This run uses the ASAP7 PDK with modified .lib files. The gates' delay, capacitance and power values were changed, so the results differ from those of the original ASAP7. The other PDK files (.lef, .gds, wire RC) are unchanged.

`config.mk`:
```
export PLATFORM = asap7
export DESIGN_NAME = regfile_ctrl
export DESIGN_NICKNAME = d
export VERILOG_FILES = /design/src/rtl/regfile_pkg.sv /design/src/rtl/regfile_ctrl_decoder.sv /design/src/rtl/regfile_ctrl.sv
export SDC_FILE = /design/constraint.sdc
export NUM_CORES = 1
export LEC_CHECK = 0
export BUFFER_PORTS_ARGS = -buffer_cell BUFx4_ASAP7_75t_R
export CORE_UTILIZATION = 35
export CORNER = TC
export CTS_BUF_LIST = BUFx4_ASAP7_75t_R BUFx8_ASAP7_75t_R BUFx16f_ASAP7_75t_R
export CTS_CLUSTER_DIAMETER = 8
export CTS_CLUSTER_SIZE = 14
export DETAILED_ROUTE_END_ITERATION = 10
export GPL_TIMING_DRIVEN = 0
export SYNTH_ARGS = -nofsm -noshare
export SYNTH_HDL_FRONTEND = slang
export SYNTH_SLANG_ARGS = --single-unit
export TC_NLDM_LIB_FILES = /design/modified/asap7sc7p5t_AO_RVT_TT_nldm_211120.lib /design/modified/asap7sc7p5t_INVBUF_RVT_TT_nldm_220122.lib /design/modified/asap7sc7p5t_OA_RVT_TT_nldm_211120.lib /design/modified/asap7sc7p5t_SIMPLE_RVT_TT_nldm_211120.lib /design/modified/asap7sc7p5t_SEQ_RVT_TT_nldm_220123.lib
```
`constraint.sdc`:
```
# times in ps, capacitances in fF
create_clock -name clk -period 470 [get_ports clk]
set_input_delay 23.5 -clock clk [delete_from_list [all_inputs] [get_ports clk]]
set_output_delay 23.5 -clock clk [all_outputs]
set_load 0.5 [all_outputs]
```
`src/rtl/regfile_pkg.sv`:
```
// ----------------------------------------------------------------------------
// regfile_pkg
// Shared constants and types for the RV32 register-file sequencer.
//   XLEN                 : register / bus data width
//   NREGS                : number of register storage cells (power of two)
//   AW                   : register address width
//   reg_addr_t           : register index type
//   xword_t              : register data word type
//   regfile_ctrl_state_e : sequencer states (IDLE, READ, RESP, WRITE)
// ----------------------------------------------------------------------------
package regfile_pkg;

   localparam int XLEN  = 32;
   localparam int NREGS = 32;
   localparam int AW    = $clog2(NREGS);

   typedef logic [AW-1:0]   reg_addr_t;
   typedef logic [XLEN-1:0] xword_t;

   typedef enum logic [1:0] {
      IDLE  = 2'd0,
      READ  = 2'd1,
      RESP  = 2'd2,
      WRITE = 2'd3
   } regfile_ctrl_state_e;

endpackage

```
`src/rtl/regfile_ctrl_decoder.sv`:
```
// ----------------------------------------------------------------------------
// onehot_decoder
// Turns a register index into a one-hot select vector, or all zeros when
// the enable is low.
//   i_en     : in,  1     - drive a select this cycle
//   i_addr   : in,  AW    - register index to select
//   o_onehot : out, NREGS - one-hot select (zero when i_en is low)
// ----------------------------------------------------------------------------
module onehot_decoder #(
   parameter int NREGS = 32,
   parameter int AW    = $clog2(NREGS)
) (
   input  logic             i_en,
   input  logic [AW-1:0]    i_addr,
   output logic [NREGS-1:0] o_onehot
);

   // Pure combinational decode; idle means every line is low so no
   // register drives its bus or latches data.
   always_comb begin
      o_onehot = '0;
      if (i_en) begin
         o_onehot[i_addr] = 1'b1;
      end
   end

endmodule

```
`src/rtl/regfile_ctrl.sv`:
```
// ----------------------------------------------------------------------------
// regfile_ctrl
// Sequencer in front of the per-register storage cells. One request carries
// two source reads and an optional destination write. Operands are read
// first and returned over the response handshake; the write happens only
// afterwards, so a read of the destination always sees the old value.
//   clk, reset              : clock, synchronous active-high reset
//   req_valid / req_ready   : request handshake
//   req_rs1, req_rs2        : source register indices
//   req_rd, req_we          : destination index and write request
//   req_wdata               : data to write
//   rsp_valid / rsp_ready   : response handshake
//   rsp_rs1_data/rs2_data   : returned operands
//   enable_a, enable_b      : one-hot read enables onto the shared buses
//   store                   : one-hot store strobe
//   wr_data                 : write-data bus to every register cell
//   a_bus, b_bus            : shared tristate read buses
// ----------------------------------------------------------------------------
module regfile_ctrl #(
   parameter int XLEN  = regfile_pkg::XLEN,
   parameter int NREGS = regfile_pkg::NREGS,
   parameter int AW    = $clog2(NREGS)
) (
   input  logic             clk,
   input  logic             reset,
   input  logic             req_valid,
   output logic             req_ready,
   input  logic [AW-1:0]    req_rs1,
   input  logic [AW-1:0]    req_rs2,
   input  logic [AW-1:0]    req_rd,
   input  logic             req_we,
   input  logic [XLEN-1:0]  req_wdata,
   output logic             rsp_valid,
   input  logic             rsp_ready,
   output logic [XLEN-1:0]  rsp_rs1_data,
   output logic [XLEN-1:0]  rsp_rs2_data,
   output logic [NREGS-1:0] enable_a,
   output logic [NREGS-1:0] enable_b,
   output logic [NREGS-1:0] store,
   output logic [XLEN-1:0]  wr_data,
   input  logic [XLEN-1:0]  a_bus,
   input  logic [XLEN-1:0]  b_bus
);

   import regfile_pkg::*;

   regfile_ctrl_state_e r_state;
   logic [AW-1:0]       r_rs1;
   logic [AW-1:0]       r_rs2;
   logic [AW-1:0]       r_rd;
   logic                r_we;
   logic [XLEN-1:0]     r_wdata;
   logic [XLEN-1:0]     r_rs1Data;
   logic [XLEN-1:0]     r_rs2Data;
   logic                r_rspValid;

   logic                w_enA;
   logic                w_enB;
   logic                w_storeEn;

   // x0 is never put on a bus; its operand is substituted with zero when
   // the bus is captured. A reset arriving during WRITE also cancels the
   // strobe so the storage cell never commits an abandoned request.
   assign w_enA     = (r_state == READ) && (r_rs1 != '0);
   assign w_enB     = (r_state == READ) && (r_rs2 != '0);
   assign w_storeEn = (r_state == WRITE) && !reset;

   assign req_ready    = (r_state == IDLE);
   assign rsp_valid    = r_rspValid;
   assign rsp_rs1_data = r_rs1Data;
   assign rsp_rs2_data = r_rs2Data;
   assign wr_data      = w_storeEn ? r_wdata : '0;

   onehot_decoder #(.NREGS(NREGS), .AW(AW)) u_decA (
      .i_en     (w_enA),
      .i_addr   (r_rs1),
      .o_onehot (enable_a)
   );

   onehot_decoder #(.NREGS(NREGS), .AW(AW)) u_decB (
      .i_en     (w_enB),
      .i_addr   (r_rs2),
      .o_onehot (enable_b)
   );

   // The write path never shares a cycle with the reads, so the store
   // strobe can only appear after the response has been taken.
   onehot_decoder #(.NREGS(NREGS), .AW(AW)) u_decStore (
      .i_en     (w_storeEn),
      .i_addr   (r_rd),
      .o_onehot (store)
   );

   // Main sequencer: accept in IDLE, read for one cycle, hold the response
   // until it is taken, then optionally commit the write for one cycle.
   // Writes to x0 skip WRITE entirely.
   always_ff @(posedge clk) begin
      if (reset) begin
         r_state    <= IDLE;
         r_rs1      <= '0;
         r_rs2      <= '0;
         r_rd       <= '0;
         r_we       <= 1'b0;
         r_wdata    <= '0;
         r_rs1Data  <= '0;
         r_rs2Data  <= '0;
         r_rspValid <= 1'b0;
      end else begin
         case (r_state)
            IDLE: begin
               if (req_valid) begin
                  r_rs1   <= req_rs1;
                  r_rs2   <= req_rs2;
                  r_rd    <= req_rd;
                  r_we    <= req_we;
                  r_wdata <= req_wdata;
                  r_state <= READ;
               end
            end
            READ: begin
               r_rs1Data  <= (r_rs1 == '0) ? '0 : a_bus;
               r_rs2Data  <= (r_rs2 == '0) ? '0 : b_bus;
               r_rspValid <= 1'b1;
               r_state    <= RESP;
            end
            RESP: begin
               if (rsp_ready) begin
                  r_rspValid <= 1'b0;
                  r_state    <= (r_we && (r_rd != '0)) ? WRITE : IDLE;
               end
            end
            WRITE: begin
               r_state <= IDLE;
            end
            default: begin
               r_state <= IDLE;
            end
         endcase
      end
   end

endmodule

```
`asap7_excerpts/config.mk`:
```
# Some lines of asap7/config.mk
# A value set with ?= is a default, which the design's own settings replace.
export DONT_USE_CELLS          = *x1p*_ASAP7* *xp*_ASAP7*
export DONT_USE_CELLS          += SDF* ICG*
export PLACE_DENSITY ?= 0.60
export MIN_ROUTING_LAYER       ?= M2
export MIN_CLK_ROUTING_LAYER   ?= M4
export MAX_ROUTING_LAYER       ?= M7
```
`asap7_excerpts/tech.lef`:
```
# Some lines of asap7/lef/asap7_tech_1x_201209.lef
LAYER M2
  TYPE ROUTING ;
  DIRECTION HORIZONTAL ;
  WIDTH 0.018 ;
  PITCH 0.045 0.036 ;
END M2
LAYER M3
  TYPE ROUTING ;
  DIRECTION VERTICAL ;
  PITCH 0.036 ;
  WIDTH 0.018 ;
END M3
LAYER M4
  TYPE ROUTING ;
  DIRECTION HORIZONTAL ;
  PITCH 0.048 ;
  WIDTH 0.024 ;
END M4
LAYER M5
  TYPE ROUTING ;
  DIRECTION VERTICAL ;
  PITCH 0.048 ;
  WIDTH 0.024 ;
END M5
LAYER M6
  TYPE ROUTING ;
  DIRECTION HORIZONTAL ;
  PITCH 0.064 ;
  WIDTH 0.032 ;
END M6
LAYER M7
  TYPE ROUTING ;
  DIRECTION VERTICAL ;
  PITCH 0.064 ;
  WIDTH 0.032 ;
  TYPE ROUTING ;
  DIRECTION VERTICAL ;
END M7
# Some lines of asap7/lef/asap7sc7p5t_28_R_1x_220121a.lef
SITE asap7sc7p5t
  CLASS CORE ;
  SIZE 0.054 BY 0.270 ;
END asap7sc7p5t
```
`asap7_excerpts/setRC.tcl`:
```
# Some lines of asap7/setRC.tcl
# kohm/um and fF/um, for estimates until the routed wires are extracted.
set_layer_rc -layer M2 -resistance 4.62311E-02 -capacitance 1.84542E-01
set_layer_rc -layer M3 -resistance 3.63251E-02 -capacitance 1.53955E-01
set_layer_rc -layer M4 -resistance 2.03083E-02 -capacitance 1.89434E-01
set_layer_rc -layer M5 -resistance 1.93005E-02 -capacitance 1.71593E-01
set_layer_rc -layer M6 -resistance 1.18619E-02 -capacitance 1.76146E-01
set_layer_rc -layer M7 -resistance 1.25311E-02 -capacitance 1.47030E-01
set_wire_rc -signal -resistance 3.23151E-02 -capacitance 1.73323E-01
set_wire_rc -clock -resistance 5.13971E-02 -capacitance 1.44549E-01
```
`asap7_excerpts/modified/cells.lib`:
```
/* modified .lib: these are not the original PDK's values */
/* Excerpt of the modified library that the flow read. It holds, for a selection of cell families,
   the type with the most instances after synthesis of the first run. Some cells of the worst setup
   path after layout of the first run are included. Delay tables are given for some arcs of that
   path, cut to the rows and columns near its slews and loads. Further tables are examples, with
   their first few index points only. All files have the units and conditions of the first. Other
   cells, attributes and tables are omitted. */
/* /design/modified/asap7sc7p5t_AO_RVT_TT_nldm_211120.lib (modified) */
library (asap7sc7p5t_AO_RVT_TT_nldm_211120) {
  delay_model : table_lookup;
  capacitive_load_unit (1,ff);
  leakage_power_unit : "1pW";
  time_unit : "1ps";
  voltage_unit : "1V";
  input_threshold_pct_fall : 50;
  input_threshold_pct_rise : 50;
  nom_voltage : 0.7;
  output_threshold_pct_fall : 50;
  output_threshold_pct_rise : 50;
  slew_lower_threshold_pct_fall : 10;
  slew_lower_threshold_pct_rise : 10;
  slew_upper_threshold_pct_fall : 90;
  slew_upper_threshold_pct_rise : 90;
  lu_table_template (delay_template_7x7_x1) {
    variable_1 : input_net_transition;
    variable_2 : total_output_net_capacitance;
  }
  cell (AO21x1_ASAP7_75t_R) {
    area : 0.08748;
    leakage_power () {
      value : 144.386;
    }
    pin (Y) {
      direction : output;
      function : "(A1 * A2) + (B)";
      timing () {
        related_pin : "A1";
        timing_sense : positive_unate;
        timing_type : combinational;
        cell_rise (delay_template_7x7_x1) {
          index_1 ("5, 10");
          index_2 ("0.72, 1.44, 2.88");
          values ( \
            "26.7573, 32.0091, 41.5521", \
            "28.5353, 33.7845, 43.3188" \
          );
        }
      }
    }
    pin (A1) {
      direction : input;
      capacitance : 0.594947;
    }
    pin (A2) {
      direction : input;
      capacitance : 0.609921;
    }
    pin (B) {
      direction : input;
      capacitance : 0.610689;
    }
  }
}
/* /design/modified/asap7sc7p5t_INVBUF_RVT_TT_nldm_220122.lib (modified) */
library (asap7sc7p5t_INVBUF_RVT_TT_nldm_211120) {
  lu_table_template (delay_template_7x7_x1) {
    variable_1 : input_net_transition;
    variable_2 : total_output_net_capacitance;
  }
  power_lut_template (power_template_7x7_x1) {
    variable_1 : input_transition_time;
    variable_2 : total_output_net_capacitance;
  }
  cell (BUFx2_ASAP7_75t_R) {
    area : 0.0729;
    leakage_power () {
      value : 204.639;
    }
    pin (Y) {
      direction : output;
      function : "A";
    }
    pin (A) {
      direction : input;
      capacitance : 0.416738;
    }
  }
  cell (BUFx4_ASAP7_75t_R) {
    area : 0.10206;
    pin (Y) {
      direction : output;
      function : "A";
      timing () {
        related_pin : "A";
        timing_sense : positive_unate;
        timing_type : combinational;
        cell_rise (delay_template_7x7_x1) {
          index_1 ("20, 40");
          index_2 ("2.88, 5.76, 11.52");
          values ( \
            "46.0736, 52.1288, 62.4848", \
            "56.6209, 62.6768, 73.0799" \
          );
        }
      }
    }
    pin (A) {
      direction : input;
      capacitance : 0.420226;
    }
  }
  cell (BUFx6f_ASAP7_75t_R) {
    area : 0.1458;
    pin (Y) {
      direction : output;
      function : "A";
      timing () {
        related_pin : "A";
        timing_sense : positive_unate;
        timing_type : combinational;
        cell_fall (delay_template_7x7_x1) {
          index_1 ("10, 20, 40, 80");
          index_2 ("2.88, 5.76, 11.52");
          values ( \
            "28.1204, 31.6986, 37.6887", \
            "33.804, 37.3315, 43.3223", \
            "43.3652, 47.0677, 53.2666", \
            "56.5698, 60.6001, 67.0578" \
          );
        }
      }
    }
    pin (A) {
      direction : input;
      capacitance : 0.938239;
    }
  }
  cell (INVx1_ASAP7_75t_R) {
    area : 0.04374;
    leakage_power () {
      value : 87.9931;
    }
    pin (Y) {
      direction : output;
      function : "!A";
      timing () {
        related_pin : "A";
        timing_sense : negative_unate;
        timing_type : combinational;
        cell_rise (delay_template_7x7_x1) {
          index_1 ("5, 10, 20");
          index_2 ("0.72, 1.44");
          values ( \
            "11.3277, 16.1396", \
            "14.267, 19.0501", \
            "19.0128, 25.0405" \
          );
        }
      }
      internal_power () {
        related_pin : "A";
        rise_power (power_template_7x7_x1) {
          index_1 ("5, 10");
          index_2 ("0.72, 1.44, 2.88");
          values ( \
            "0.179932, 0.18464, 0.187821", \
            "0.172031, 0.176472, 0.177832" \
          );
        }
      }
    }
    pin (A) {
      direction : input;
      capacitance : 0.737714;
    }
  }
}
/* /design/modified/asap7sc7p5t_OA_RVT_TT_nldm_211120.lib (modified) */
library (asap7sc7p5t_OA_RVT_TT_nldm_211120) {
  lu_table_template (delay_template_7x7_x1) {
    variable_1 : input_net_transition;
    variable_2 : total_output_net_capacitance;
  }
  power_lut_template (power_template_7x7_x1) {
    variable_1 : input_transition_time;
    variable_2 : total_output_net_capacitance;
  }
  cell (OAI22x1_ASAP7_75t_R) {
    area : 0.1458;
    leakage_power () {
      value : 348.369;
    }
    pin (Y) {
      direction : output;
      function : "(!A1 * !A2) + (!B1 * !B2)";
      timing () {
        related_pin : "A1";
        timing_sense : negative_unate;
        timing_type : combinational;
        cell_rise (delay_template_7x7_x1) {
          index_1 ("5, 10");
          index_2 ("0.72, 1.44, 2.88");
          values ( \
            "14.557, 18.7242, 26.8609", \
            "16.3131, 20.4928, 28.6959" \
          );
        }
      }
      internal_power () {
        related_pin : "B2";
        when : "(!A1 * A2 * !B1)";
        rise_power (power_template_7x7_x1) {
          index_1 ("5, 10");
          index_2 ("0.72, 1.44");
          values ( \
            "0.704499, 0.706037", \
            "0.693347, 0.693616" \
          );
        }
      }
    }
    pin (A1) {
      direction : input;
      capacitance : 1.20941;
    }
    pin (A2) {
      direction : input;
      capacitance : 1.36527;
    }
    pin (B1) {
      direction : input;
      capacitance : 1.10599;
    }
    pin (B2) {
      direction : input;
      capacitance : 1.26762;
    }
  }
}
/* /design/modified/asap7sc7p5t_SIMPLE_RVT_TT_nldm_211120.lib (modified) */
library (asap7sc7p5t_SIMPLE_RVT_TT_nldm_211120) {
  lu_table_template (delay_template_7x7_x1) {
    variable_1 : input_net_transition;
    variable_2 : total_output_net_capacitance;
  }
  cell (AND2x2_ASAP7_75t_R) {
    area : 0.08748;
    leakage_power () {
      value : 296.576;
    }
    pin (Y) {
      direction : output;
      function : "(A * B)";
      timing () {
        related_pin : "A";
        timing_sense : positive_unate;
        timing_type : combinational;
        cell_rise (delay_template_7x7_x1) {
          index_1 ("5, 10, 20");
          index_2 ("1.44, 2.88, 5.76");
          values ( \
            "19.8178, 23.4722, 29.8214", \
            "21.0531, 24.6965, 31.0701", \
            "23.4076, 27.0447, 33.402" \
          );
        }
      }
    }
    pin (A) {
      direction : input;
      capacitance : 0.386661;
    }
    pin (B) {
      direction : input;
      capacitance : 0.421058;
    }
  }
  cell (NAND2x1_ASAP7_75t_R) {
    area : 0.08748;
    leakage_power () {
      value : 134.116;
    }
    pin (Y) {
      direction : output;
      function : "(!A) + (!B)";
      timing () {
        related_pin : "A";
        timing_sense : negative_unate;
        timing_type : combinational;
        cell_rise (delay_template_7x7_x1) {
          index_1 ("5, 10");
          index_2 ("0.72, 1.44, 2.88");
          values ( \
            "16.9147, 21.7463, 31.1702", \
            "19.7108, 24.701, 34.0934" \
          );
        }
      }
    }
    pin (A) {
      direction : input;
      capacitance : 1.04959;
    }
    pin (B) {
      direction : input;
      capacitance : 1.04975;
    }
  }
  cell (NOR2x1_ASAP7_75t_R) {
    area : 0.08748;
    leakage_power () {
      value : 132.942;
    }
    pin (Y) {
      direction : output;
      function : "(!A * !B)";
      timing () {
        related_pin : "A";
        timing_sense : negative_unate;
        timing_type : combinational;
        cell_rise (delay_template_7x7_x1) {
          index_1 ("20, 40");
          index_2 ("0.72, 1.44");
          values ( \
            "15.6334, 19.3681", \
            "19.4117, 23.9104" \
          );
        }
      }
    }
    pin (A) {
      direction : input;
      capacitance : 0.931265;
    }
    pin (B) {
      direction : input;
      capacitance : 0.945977;
    }
  }
  cell (OR3x1_ASAP7_75t_R) {
    area : 0.08748;
    leakage_power () {
      value : 158.058;
    }
    pin (Y) {
      direction : output;
      function : "(A) + (B) + (C)";
    }
    pin (A) {
      direction : input;
      capacitance : 0.573764;
    }
    pin (B) {
      direction : input;
      capacitance : 0.53647;
    }
    pin (C) {
      direction : input;
      capacitance : 0.536748;
    }
  }
  cell (OR5x2_ASAP7_75t_R) {
    area : 0.13122;
    pin (Y) {
      direction : output;
      function : "(A) + (B) + (C) + (D) + (E)";
      timing () {
        related_pin : "D";
        timing_sense : positive_unate;
        timing_type : combinational;
        cell_fall (delay_template_7x7_x1) {
          index_1 ("10, 20");
          index_2 ("5.76, 11.52");
          values ( \
            "63.189, 74.9812", \
            "65.0232, 76.8221" \
          );
        }
      }
    }
    pin (A) {
      direction : input;
      capacitance : 0.501592;
    }
    pin (B) {
      direction : input;
      capacitance : 0.455394;
    }
    pin (C) {
      direction : input;
      capacitance : 0.453605;
    }
    pin (D) {
      direction : input;
      capacitance : 0.455077;
    }
    pin (E) {
      direction : input;
      capacitance : 0.491007;
    }
  }
  cell (TIELOx1_ASAP7_75t_R) {
    area : 0.04374;
    leakage_power () {
      value : 2.33438;
    }
    pin (L) {
      direction : output;
      function : "0";
    }
  }
}
/* /design/modified/asap7sc7p5t_SEQ_RVT_TT_nldm_220123.lib (modified) */
library (asap7sc7p5t_SEQ_RVT_TT_nldm_220123) {
  lu_table_template (delay_template_7x7) {
    variable_1 : input_net_transition;
    variable_2 : total_output_net_capacitance;
  }
  power_lut_template (passive_power_template_7x1) {
    variable_1 : input_transition_time;
  }
  cell (DFFHQNx1_ASAP7_75t_R) {
    area : 0.2916;
    leakage_power () {
      value : 402.04;
    }
    pin (QN) {
      direction : output;
      function : "IQN";
      timing () {
        related_pin : "CLK";
        timing_sense : non_unate;
        timing_type : rising_edge;
        cell_fall (delay_template_7x7) {
          index_1 ("10, 20, 40, 80");
          index_2 ("1.44, 2.88");
          values ( \
            "59.1741, 68.5719", \
            "62.8725, 72.2684", \
            "69.2339, 78.6278", \
            "77.9761, 87.3752" \
          );
        }
      }
    }
    pin (CLK) {
      direction : input;
      capacitance : 0.441504;
      internal_power () {
        when : "(!D * !QN)";
        fall_power (passive_power_template_7x1) {
          index_1 ("5, 10");
          values ( \
            "0.912401, 0.906944" \
          );
        }
      }
    }
    pin (D) {
      direction : input;
      capacitance : 0.519704;
    }
    ff (IQN,IQNN) {
      clocked_on : "CLK";
      next_state : "!D";
    }
  }
}
```
# results with the modified .lib
======== The excerpt's cells in the synthesized netlist of the first run ========
cells by type
  library cell                   count  total area (µm²)
  INVx1                          149    6.517
  DFFHQNx1                       115    33.534
  OAI22x1                        65     9.477
  NAND2x1                        49     4.287
  NOR2x1                         49     4.287
  AND2x2                         47     4.112
  BUFx2                          29     2.114
  OR3x1                          9      0.787
  BUFx6f                         8      1.166
  AO21x1                         1      0.087
  TIELOx1                        1      0.044
  types not in the excerpt (13)  152    17.306
  total                          674    83.718

======== Slew, load and delay along the final worst setup path of the first run ========
Loads are pin plus wire capacitance. Wire resistance can move a delay away from a plain table lookup.
start of the path
  kind .................................... reg2out
  clock arrival at the launching flip-flop .. 157.0 ps
arc by arc
  library cell  arc      transitions  wire delay to the input (ps)  input transition (ps)  output load (fF)  cell delay (ps)
  DFFHQNx1      CLK->QN  rise->fall   0.0                           22.3                   1.54              64.2
  BUFx6f        A->Y     fall->fall   0.0                           29.1                   8.97              44.8
  BUFx6f        A->Y     fall->fall   0.6                           25.4                   3.08              36.5
  OR5x2         D->Y     fall->fall   0.3                           13.7                   6.35              64.2
  NOR2x1        A->Y     fall->rise   1.5                           37.0                   0.47              17.3
  BUFx4         A->Y     rise->rise   0.0                           22.4                   0.97              43.3
at the end point
  arrival time ............................ 430.2 ps
  required time ........................... 446.5 ps
  slack ................................... 16.3 ps

# results with the modified .lib
==> results of run 1 <==
==> registers in the layout (all words and copies together), names as in the netlist <==
| signal | flops |
|---|---|
| r_we | 1 |
| rsp_rs2_data | 32 |
| rsp_valid | 1 |
| r_rs2 | 5 |
| r_state | 2 |
| r_rs1 | 5 |
| rsp_rs1_data | 32 |
| r_rd | 5 |
| r_wdata | 32 |
==> cell usage after synthesis (all sizes together), types with 5 or more instances <==
library cell  count  area, um^2
NAND2            49        4.29
AND3             17        1.49
AND2             47        4.11
OA211            49        5.72
INV             151        6.65
NOR2             49        4.29
BUF              68        7.48
AND4             40        4.08
OAI22            65        9.48
OR5               5       0.583
DFFHQN          115        33.5
OR3               9       0.787
==> stage by stage <==
step,utilization,total power [W],setup WS [ps]
after floorplan,-,0.000671,173
after global placement,0.509,0.000742,116
after detailed placement,0.509,0.000742,115
after CTS,0.611,0.00130,-13.2
after global routing,0.671,0.00137,-0.459
final,0.671,0.00134,16.3
==> area by class of cell <==
cell class	count	area share
buffer	53	0.0431
clock buffer	19	0.0376
clock inverter	13	0.00644
inverter	151	0.0433
multi-input combinational	339	0.232
sequential	115	0.215
tap	112	0.0209
tie	2	0.000560
timing repair buffer	729	0.401
==> routing by layer <==
layer	up-vias	GRT usage	wire length, um
M1	3645	-	-
M2	4487	0.216	1010
M3	545	0.195	1280
M4	160	0.0581	343
M5	0	0.0318	130
M6	0	0	0
M7	-	0	0
==> kinds of logic (layout without fill, tap and decap cells) <==
family	Yosys count	count (layout)	share of synthesized area
AO/OA/AOI/OAI	115	115	0.183
flip-flops	115	115	0.401
AND/OR/NAND/NOR	224	224	0.248
buffers and inverters	219	965	0.169
other	1	2	0.000522
==> worst max-delay path: cells and delay by family, from the launching register on <==
family | cells | cell delay, ps
AND/OR/NAND/NOR | 2 | 82
flip-flops | 1 | 64
buffers and inverters | 3 | 125
==> cells in the final DEF, fill, tap and decap left out, drive strengths merged <==
| master | n |
|---|---|
| AND2 | 47 |
| AND3 | 17 |
| AND4 | 40 |
| AND5 | 3 |
| AO21 | 1 |
| BUF | 801 |
| DFFHQN | 115 |
| INV | 164 |
| NAND2 | 49 |
| NAND3 | 2 |
| NOR2 | 49 |
| OA211 | 49 |
| OAI22 | 65 |
| OR3 | 9 |
| OR4 | 3 |
| OR5 | 5 |
| TIELO | 2 |
==> what timing repair did <==
item / CTS / global route
hold endpoints to repair: 115 / 60
resized for setup: 16 / 34
setup buffers: 7 / 5
setup endpoints to repair: 103 / 104
hold buffers: 228 / 178
cloned: 0 / 4
pin swaps: 0 / 2
==> power groups by stage <==
stage,sequential (W),clock [W],combinational [W]
finish,0.000527,0.000533,0.000279
global route,0.000529,0.000551,0.000289
CTS,0.000526,0.000538,0.000237
detailed placement,0.000544,0,0.000198
global placement,0.000544,0,0.000198
floorplan,0.000542,0,0.000128
==> how the worst max path moves through the flow <==
stage | start | end | depth (start not counted)
2_1_floorplan | r_state[0] | enable_a[3] | 6
3_3_place_gp | r_state[0] | enable_a[28] | 7
3_5_place_dp | r_state[0] | enable_b[3] | 7
4_1_cts | r_state[0] | wr_data[27] | 6
5_1_grt | r_state[0] | store[25] | 5
6_report | r_state[0] | store[25] | 5
==> impl_results.md, run 1 <==
- Final setup fails: 0
- Primary FF master, synth: DFFHQNx1
- I/O Buffers: between 300 and 400
- WHS: ~2.9 ps
- Total CTS buffers: 17
- GR Util All Layers: 0.102
- R2r worst-path depth: 7
- 1st-pass router iterations: 3
- Dpl cell area: 118 um^2
- Seq pwr share: 0.394
- Cell mode on critical path: BUFx6f
- Avg Synthesized Cell Area: 0.124 um^2
- DR vias/cell: 5.76
- Library cells used by synthesis: 24
- WS Path Type: flip-flop to output port
- Max incr delay on CP: about 64 ps
- RSZ-0062 raised after global routing: true
- Synth Cell Area: around 84 um^2
- WHS Endpoint: rsp_rs2_data[30]
- Maxcap violations: 0
- Share of cells above drive strength 1: 0.650
- Clk buf depth: 2
- Sink Count: between 100 and 150
- First-pass GRT wire length: ~4.0 mm
- Area of the multi-input gates: 36.2 um^2
- Wire per inst: 1.81 um
- Synth Instances: 674
- HPWL Detailed: 1.86 mm
- HP Start: b_bus[30]
- Die X: 17.5 um
- Post-synth ARST share: 0
- Final ANT Viol Nets: 0
- Combinational fraction of design power: 0.208
- CTS tree: done
- Crit path max-delay cell type: DFFHQNx1
- Remaining DRCs: 0
- Req. time, crit path: roughly 450 ps
- PwrDens: 8580 mW/mm^2
- Slew Limit Fails: 0
- R2R Path Start: r_state[0]
- Cell internal pwr: around 0.0011 W
- Vias post-DR: slightly below 9000
- Final Critical Period: 454 ps
- Fraction of power spent switching nets: 0.187
- Area Overhead vs Synth: 86.5%
- Crit path max fanout: 7
- Clock Power Share: 0.398
- Total net switching power: 0.000251 W
- CTS H-Tree Depth: 4
- DIE AREA: about 300 um^2
- Worst-Skew Late Latency: ~160 ps
- Worst min path class: input port to flip-flop
- Routed wire length: 2.77 mm
- Type of origin of the critical path: flip-flop
- Post-layout instance area: 156 um^2
- Worst-Margin Slew: about 130 ps
- Final period util: 0.965
- Worst EP arrival: between 400 and 500 ps
- Largest net degree at the start of global routing: 17
- # nets final: around 1500
- Chip Height: 17.5 um
- Routability congestion estimate: 0.553
- R2r endpoint: r_rd[2]
- Top Ports: 310
- Core Region: approximately 230 um^2
- Non-filler cells, final: around 1500
- Worst Skew: 8.78 ps
- Register area: approximately 34 um^2
- VDD IR-drop max: between 6 and 7 mV
- Layout fillers: 1218
- Status: finished, final reports clean
- Final Hold Fails: 0
- Clock transition at the registers of the reported paths: ~22 ps
- Setup tns final: 0 ps
- Initial DRC Count: 99
- N_diodes: 0
- Initial core utilization: 0.360
- Row cnt: 56
- CP endpoint kind: output port
- Ys Warns: 1
- Root Buffer: BUFx4
- Vias in the first global route: 7804
- Placed Instances: ~1100
- Post-synthesis sequential element count: about 120
- Cell Chain, Critical Path: BUFx6f, BUFx6f, OR5x2, NOR2x1, BUFx4
- Headroom to the max-slew limit: 0.582
- Grt total ovfl: 0
- Fmax achieved: between 2000 and 2500 MHz
- Leakage: ~280 nW
- Min-Delay Path Depth: 6
- FF-to-FF setup slack: ~85 ps
- Seq/Total Area, Yosys: 0.401
Note: power is estimated with default switching activity, not from simulation.
==> run 2: changes to the inputs <==
--- a/config.mk
+++ b/config.mk
@@ -5,6 +5,7 @@
 export SDC_FILE = /design/constraint.sdc
 export NUM_CORES = 1
 export LEC_CHECK = 0
+export ABC_AREA = 1
 export BUFFER_PORTS_ARGS = -buffer_cell BUFx4_ASAP7_75t_R
 export CORE_UTILIZATION = 35
 export CORNER = TC
# results with the modified .lib
==> impl_results.md, run 2 <==
- Status: finished, final reports clean
- Sink Count: 115
- M4 routed WL: about 300 um
- Primary FF master, synth: DFFHQNx1
- Final Critical Period: 456 ps
- Yosys top cell area share: 0.349
- Final setup fails: 0
- Top Ports: 310
- Clk buf depth: 2
- Largest area contributor in the netlist: DFFHQNx1
- M3 wire len: ~1.3 mm
- Req. time, crit path: around 450 ps
- RSZ-0062 raised after global routing: true
- Worst-Margin Slew: 130 ps
- Commonest cells after routing, fill and taps aside: BUFx2, BUFx4, NOR2x1, INVx1, DFFHQNx1
- Maxcap violations: 0
- Core Region: about 270 um^2
- Worst EP arrival: approximately 430 ps
- Commonest cells post-synth: NOR2x1, INVx1, DFFHQNx1, AND2x2, AND3x1
- Library cells used by synthesis: 22
- CTS H-Tree Depth: 4
- I/O Buffers: 306
- Avg Synthesized Cell Area: 0.115 um^2
- DIE AREA: roughly 340 um^2
- VDD IR-drop max: around 5.2 mV
- GR Util All Layers: 0.0995
- Most frequent cell after synthesis: NOR2x1
- Die X: 18.6 um
- DR vias/cell: ~5.6
- HPWL Detailed: approximately 2.1 mm
- Worst min path class: input port to flip-flop
- Final ANT Viol Nets: 0
- Leakage: roughly 300 nW
- WS Path Type: flip-flop to output port
- CTS tree: done
- N_diodes: 0
- # nets final: approximately 1700
- Post-synthesis sequential element count: between 100 and 150
- Vias in the first global route: about 9000
- Final period util: 0.971
- Initial core utilization: 0.353
- Row cnt: 61
- Synth Instances: between 800 and 900
- Routability congestion estimate: between 0.5 and 0.6
- Crit path max fanout: 8
- Fin util: 0.630
- Total CTS buffers: 17
- Wire per inst: around 1.7 um
- Vias post-DR: between 9000 and 10000
- Largest net degree at the start of global routing: 17
- Setup tns final: 0 ps
- First-pass GRT wire length: approximately 4.4 mm
- PwrDens: 8370 mW/mm^2
- Share of cells above drive strength 1: 0.575
- CP endpoint kind: output port
- Commonest non-fill, non-tap cell in the layout: BUFx2
- Worst-Skew Late Latency: ~160 ps
- Synth Cell Area: 96.0 um^2
- Clock transition at the registers of the reported paths: roughly 23 ps
- Fmax achieved: around 2200 MHz
- Grt total ovfl: 0
- Area Overhead vs Synth: 78.7%
- Ys Warns: 1
- M2 WL: 1.11 mm
- Post-synth ARST share: 0
- Root Buffer: BUFx4
- Chip Height: about 19 um
- 1st-pass router iterations: 3
- Seq/Total Area, Yosys: 0.349
- Remaining DRCs: 0
- Synth area leaders: DFFHQNx1, NOR2x1, INVx1
- Slew Limit Fails: 0
- Initial DRC Count: 67
- Routed wire length: 2.91 mm
- Type of origin of the critical path: flip-flop
- Headroom to the max-slew limit: 0.594
- Final Hold Fails: 0
- Worst Skew: ~9 ps
[run 2: what timing repair did]
item / 4_1_cts / 5_1_grt
gates cloned: 0 / 3
pin swaps: 1 / 15
hold buffers: 264 / 103
endpoints found under the setup margin: 123 / 109
resized for setup: 36 / 123
setup buffers: 12 / 19
hold endpoints to repair: 115 / 38
[run 2: final cells by class]
type | instances | area (um^2)
clock inverter | 10 | 0.860
inverter | 157 | 7.06
clock buffer | 21 | 6.52
buffer | 51 | 6.01
sequential | 115 | 33.5
tie | 2 | 0.0875
timing repair buffer | 707 | 62.5
fill | 1488 | 101
tap | 122 | 3.56
multi-input combinational | 501 | 51.3
[run 2: routing by layer]
metal  vias up  part of all wire  global-route usage
M7           -                 0                   0
M6           0                 0                   0
M5           2             0.054              0.0351
M4         180              0.11              0.0432
M3         533              0.46               0.189
M2        4776              0.38               0.222
M1        3991                 -                   -
[run 2: through the flow]
stage / cells / hold slack [ps] / setup slack, ps / total power, W / instance area [um^2]
floorplan: 836 / 40.3 / 170 / 0.000708 / 96.0
global placement: 1264 / 69.4 / 91.7 / 0.000791 / 131
detailed placement: 1264 / 70.2 / 94.5 / 0.000792 / 131
CTS: 1567 / -63.3 / -12.5 / 0.00141 / 159
global route: 1686 / -1.03 / -9.10 / 0.00147 / 171
finish: 1686 / 2.23 / 13.8 / 0.00143 / 171
[run 2: path summary, 6_finish.rpt]
kind	endpoint	depth (start not counted)	startpoint	slack, ps
worst min-delay path	rsp_rs2_data[24]	7	b_bus[24]	2
worst max-delay path	enable_a[1]	6	r_state[1]	14
worst max register to register	r_wdata[14]	8	r_state[0]	65
worst min register to register	r_wdata[22]	1	r_wdata[22]	69
[run 2: worst max-delay path, cell delays in order, from the launching register on]
cell and delay [ps]:
DFFHQNx1 68, INVx2 33, NOR2x2 31, BUFx6f 46
AND3x4 33, AND2x2 24, BUFx4 38
[run 2: where the power goes]
part	switching (W)	leakage [nW]	total [W]	internal, W
clock network	0.000147	17.2	0.000572	0.000425
registers	0.0000207	45.1	0.000534	0.000514
logic	0.000121	241	0.000329	0.000207
total	0.000289	304	0.00143	0.00115
[run 2: kinds of logic (layout without fill, tap and decap cells)]
| logic type | Yosys count | count (layout) | share of synthesized area |
|---|---|---|---|
| and+or+nand+nor | 340 | 340 | 0.337 |
| buffers and inverters | 218 | 946 | 0.132 |
| AOI/OAI and AO/OA | 161 | 161 | 0.182 |
| DFF | 115 | 115 | 0.349 |
| other | 1 | 2 | 0.000456 |
==> run 3: changes to the inputs <==
==> constraint.sdc (replaced) <==
# times in ps, capacitances in fF
create_clock -name clk -period 430 [get_ports clk]
set_input_delay 21.5 -clock clk [delete_from_list [all_inputs] [get_ports clk]]
set_output_delay 21.5 -clock clk [all_outputs]
set_load 0.5 [all_outputs]
# results with the modified .lib
==> impl_results.md, run 3 (synthesis gave the netlist of run 2 again) <==
- Status: finished with violations
- Failing checks: negative setup slack
- Headroom to the max-slew limit: 0.593
- CP endpoint kind: output port
- Root Buffer: BUFx4
- Clk buf depth: 2
- GR Util All Layers: 0.102
- DR vias/cell: 5.64
- CTS tree: done
- HPWL Detailed: a little over 2 mm
- Layout fillers: 1425
- Area of the multi-input gates: roughly 53 um^2
- Type of origin of the critical path: flip-flop
- Worst EP arrival: between 400 and 500 ps
- Final Hold Fails: 0
- Top Ports: between 300 and 400
- Final period util: 1.05
- Total CTS buffers: 17
- First-pass GRT wire length: roughly 4.5 mm
- Worst Setup SP: r_state[0]
- # nets final: about 1700
- Req. time, crit path: about 410 ps
- Row cnt: about 60
- Crit path max fanout: 8
- Final Critical Period: around 450 ps
- Maxcap violations: 0
- Commonest cells after routing, fill and taps aside: BUFx2, BUFx4, NOR2x1, INVx1, DFFHQNx1
- Final setup fails: 110
- Wire per inst: 1.76 um
- Routability congestion estimate: 0.530
- Worst-Skew Late Latency: around 160 ps
- Worst slack at placement: 56.5 ps
- Initial core utilization: 0.353
- Core Region: roughly 270 um^2
- Fmax achieved: ~2200 MHz
- Dpl cell area: 131 um^2
- Non-filler cells, final: ~1700
- WHS: approximately 0.70 ps
- Final Worst Setup Slack: -22.7 ps
- Sink Count: ~120
- Post-layout instance area: about 180 um^2
- Register area: ~34 um^2
- Clock transition at the registers of the reported paths: between 20 and 25 ps
- I/O Buffers: around 310
- Final ANT Viol Nets: 0
- Grt total ovfl: 0
- Setup tns final: -1449 ps
- R2R Path Start: r_state[0]
- Slew Limit Fails: 0
- DIE AREA: around 340 um^2
- Initial DRC Count: 73
- Area Overhead vs Synth: 83.9%
- Die X: between 15 and 20 um
- Commonest non-fill, non-tap cell in the layout: BUFx2
- Largest net degree at the start of global routing: 17
- N_diodes: 0
- Worst-Margin Slew: about 130 ps
- Remaining DRCs: 0
- Placed Instances: ~1300
- CTS H-Tree Depth: 4
- Vias post-DR: around 9600
- VDD IR-drop max: about 5.6 mV
- Worst Skew: 8.63 ps
- Routed wire length: about 3 mm
- Vias in the first global route: 9123
- Share of cells above drive strength 1: 0.580
- 1st-pass router iterations: 3
- WS Path Type: flip-flop to output port
- Leakage: 327 nW
- Chip Height: around 19 um
- HP Start: b_bus[15]
- RSZ-0062 raised after global routing: true
- Worst min path class: input port to flip-flop
- PwrDens: 8910 mW/mm^2
run 3: stage by stage:
stage / utilization / power (W)
finish: 0.649 / 0.00157
global route: 0.649 / 0.00161
CTS: 0.600 / 0.00155
detailed placement: 0.481 / 0.000865
global placement: 0.481 / 0.000865
floorplan: - / 0.000773
run 3: layer usage:
metal  routed length (um)  vias to the layer above  global-route usage
M7                      0                        -                   0
M6                      0                        0                   0
M5                    158                        0              0.0364
M4                    312                      181              0.0454
M3                   1390                      528               0.195
M2                   1130                     4847               0.222
M1                      -                     4011                   -
run 3: final cells by class:
cell class,instances,share of cell area
Inverter,157,0.0401
Timing Repair Buffer,720,0.376
Buffer,48,0.0314
Tie cell,2,0.000496
Clock buffer,21,0.0369
Sequential cell,115,0.190
Multi-Input combinational cell,501,0.301
Tap cell,122,0.0202
Clock inverter,10,0.00487
run 3: path summary, 6_finish.rpt:
kind | end | slack [ps] | depth (start not counted)
max | store[22] | -23 | 6
min | rsp_rs2_data[15] | 0.7 | 7
max reg2reg | r_wdata[26] | 22 | 8
min reg2reg | r_we | 69 | 1
run 3: power breakdown:
part	switching, W	leakage (nW)	internal, W
Sequential	0.0000229	45.1	0.000561
Combinational	0.000135	265	0.000228
Clock	0.000161	17.2	0.000464
Total	0.000319	327	0.00125
run 3: worst max-delay path, stage by stage (launching register included):
cell and delay [ps]:
DFFHQNx1 81, INVx2 27, AND3x4 41, INVx8 22, OR3x2 49, NOR2x1 21, BUFx6f 31
run 3: timing repair:
| item | 4_1_cts | 5_1_grt |
|---|---|---|
| hold endpoints to repair | 115 | 42 |
| pin swaps | 12 | 20 |
| setup buffers | 18 | 2 |
| hold buffers | 264 | 127 |
| gates cloned | 3 | 0 |
| endpoints found under the setup margin | 125 | 143 |
| gates resized for setup | 168 | 131 |
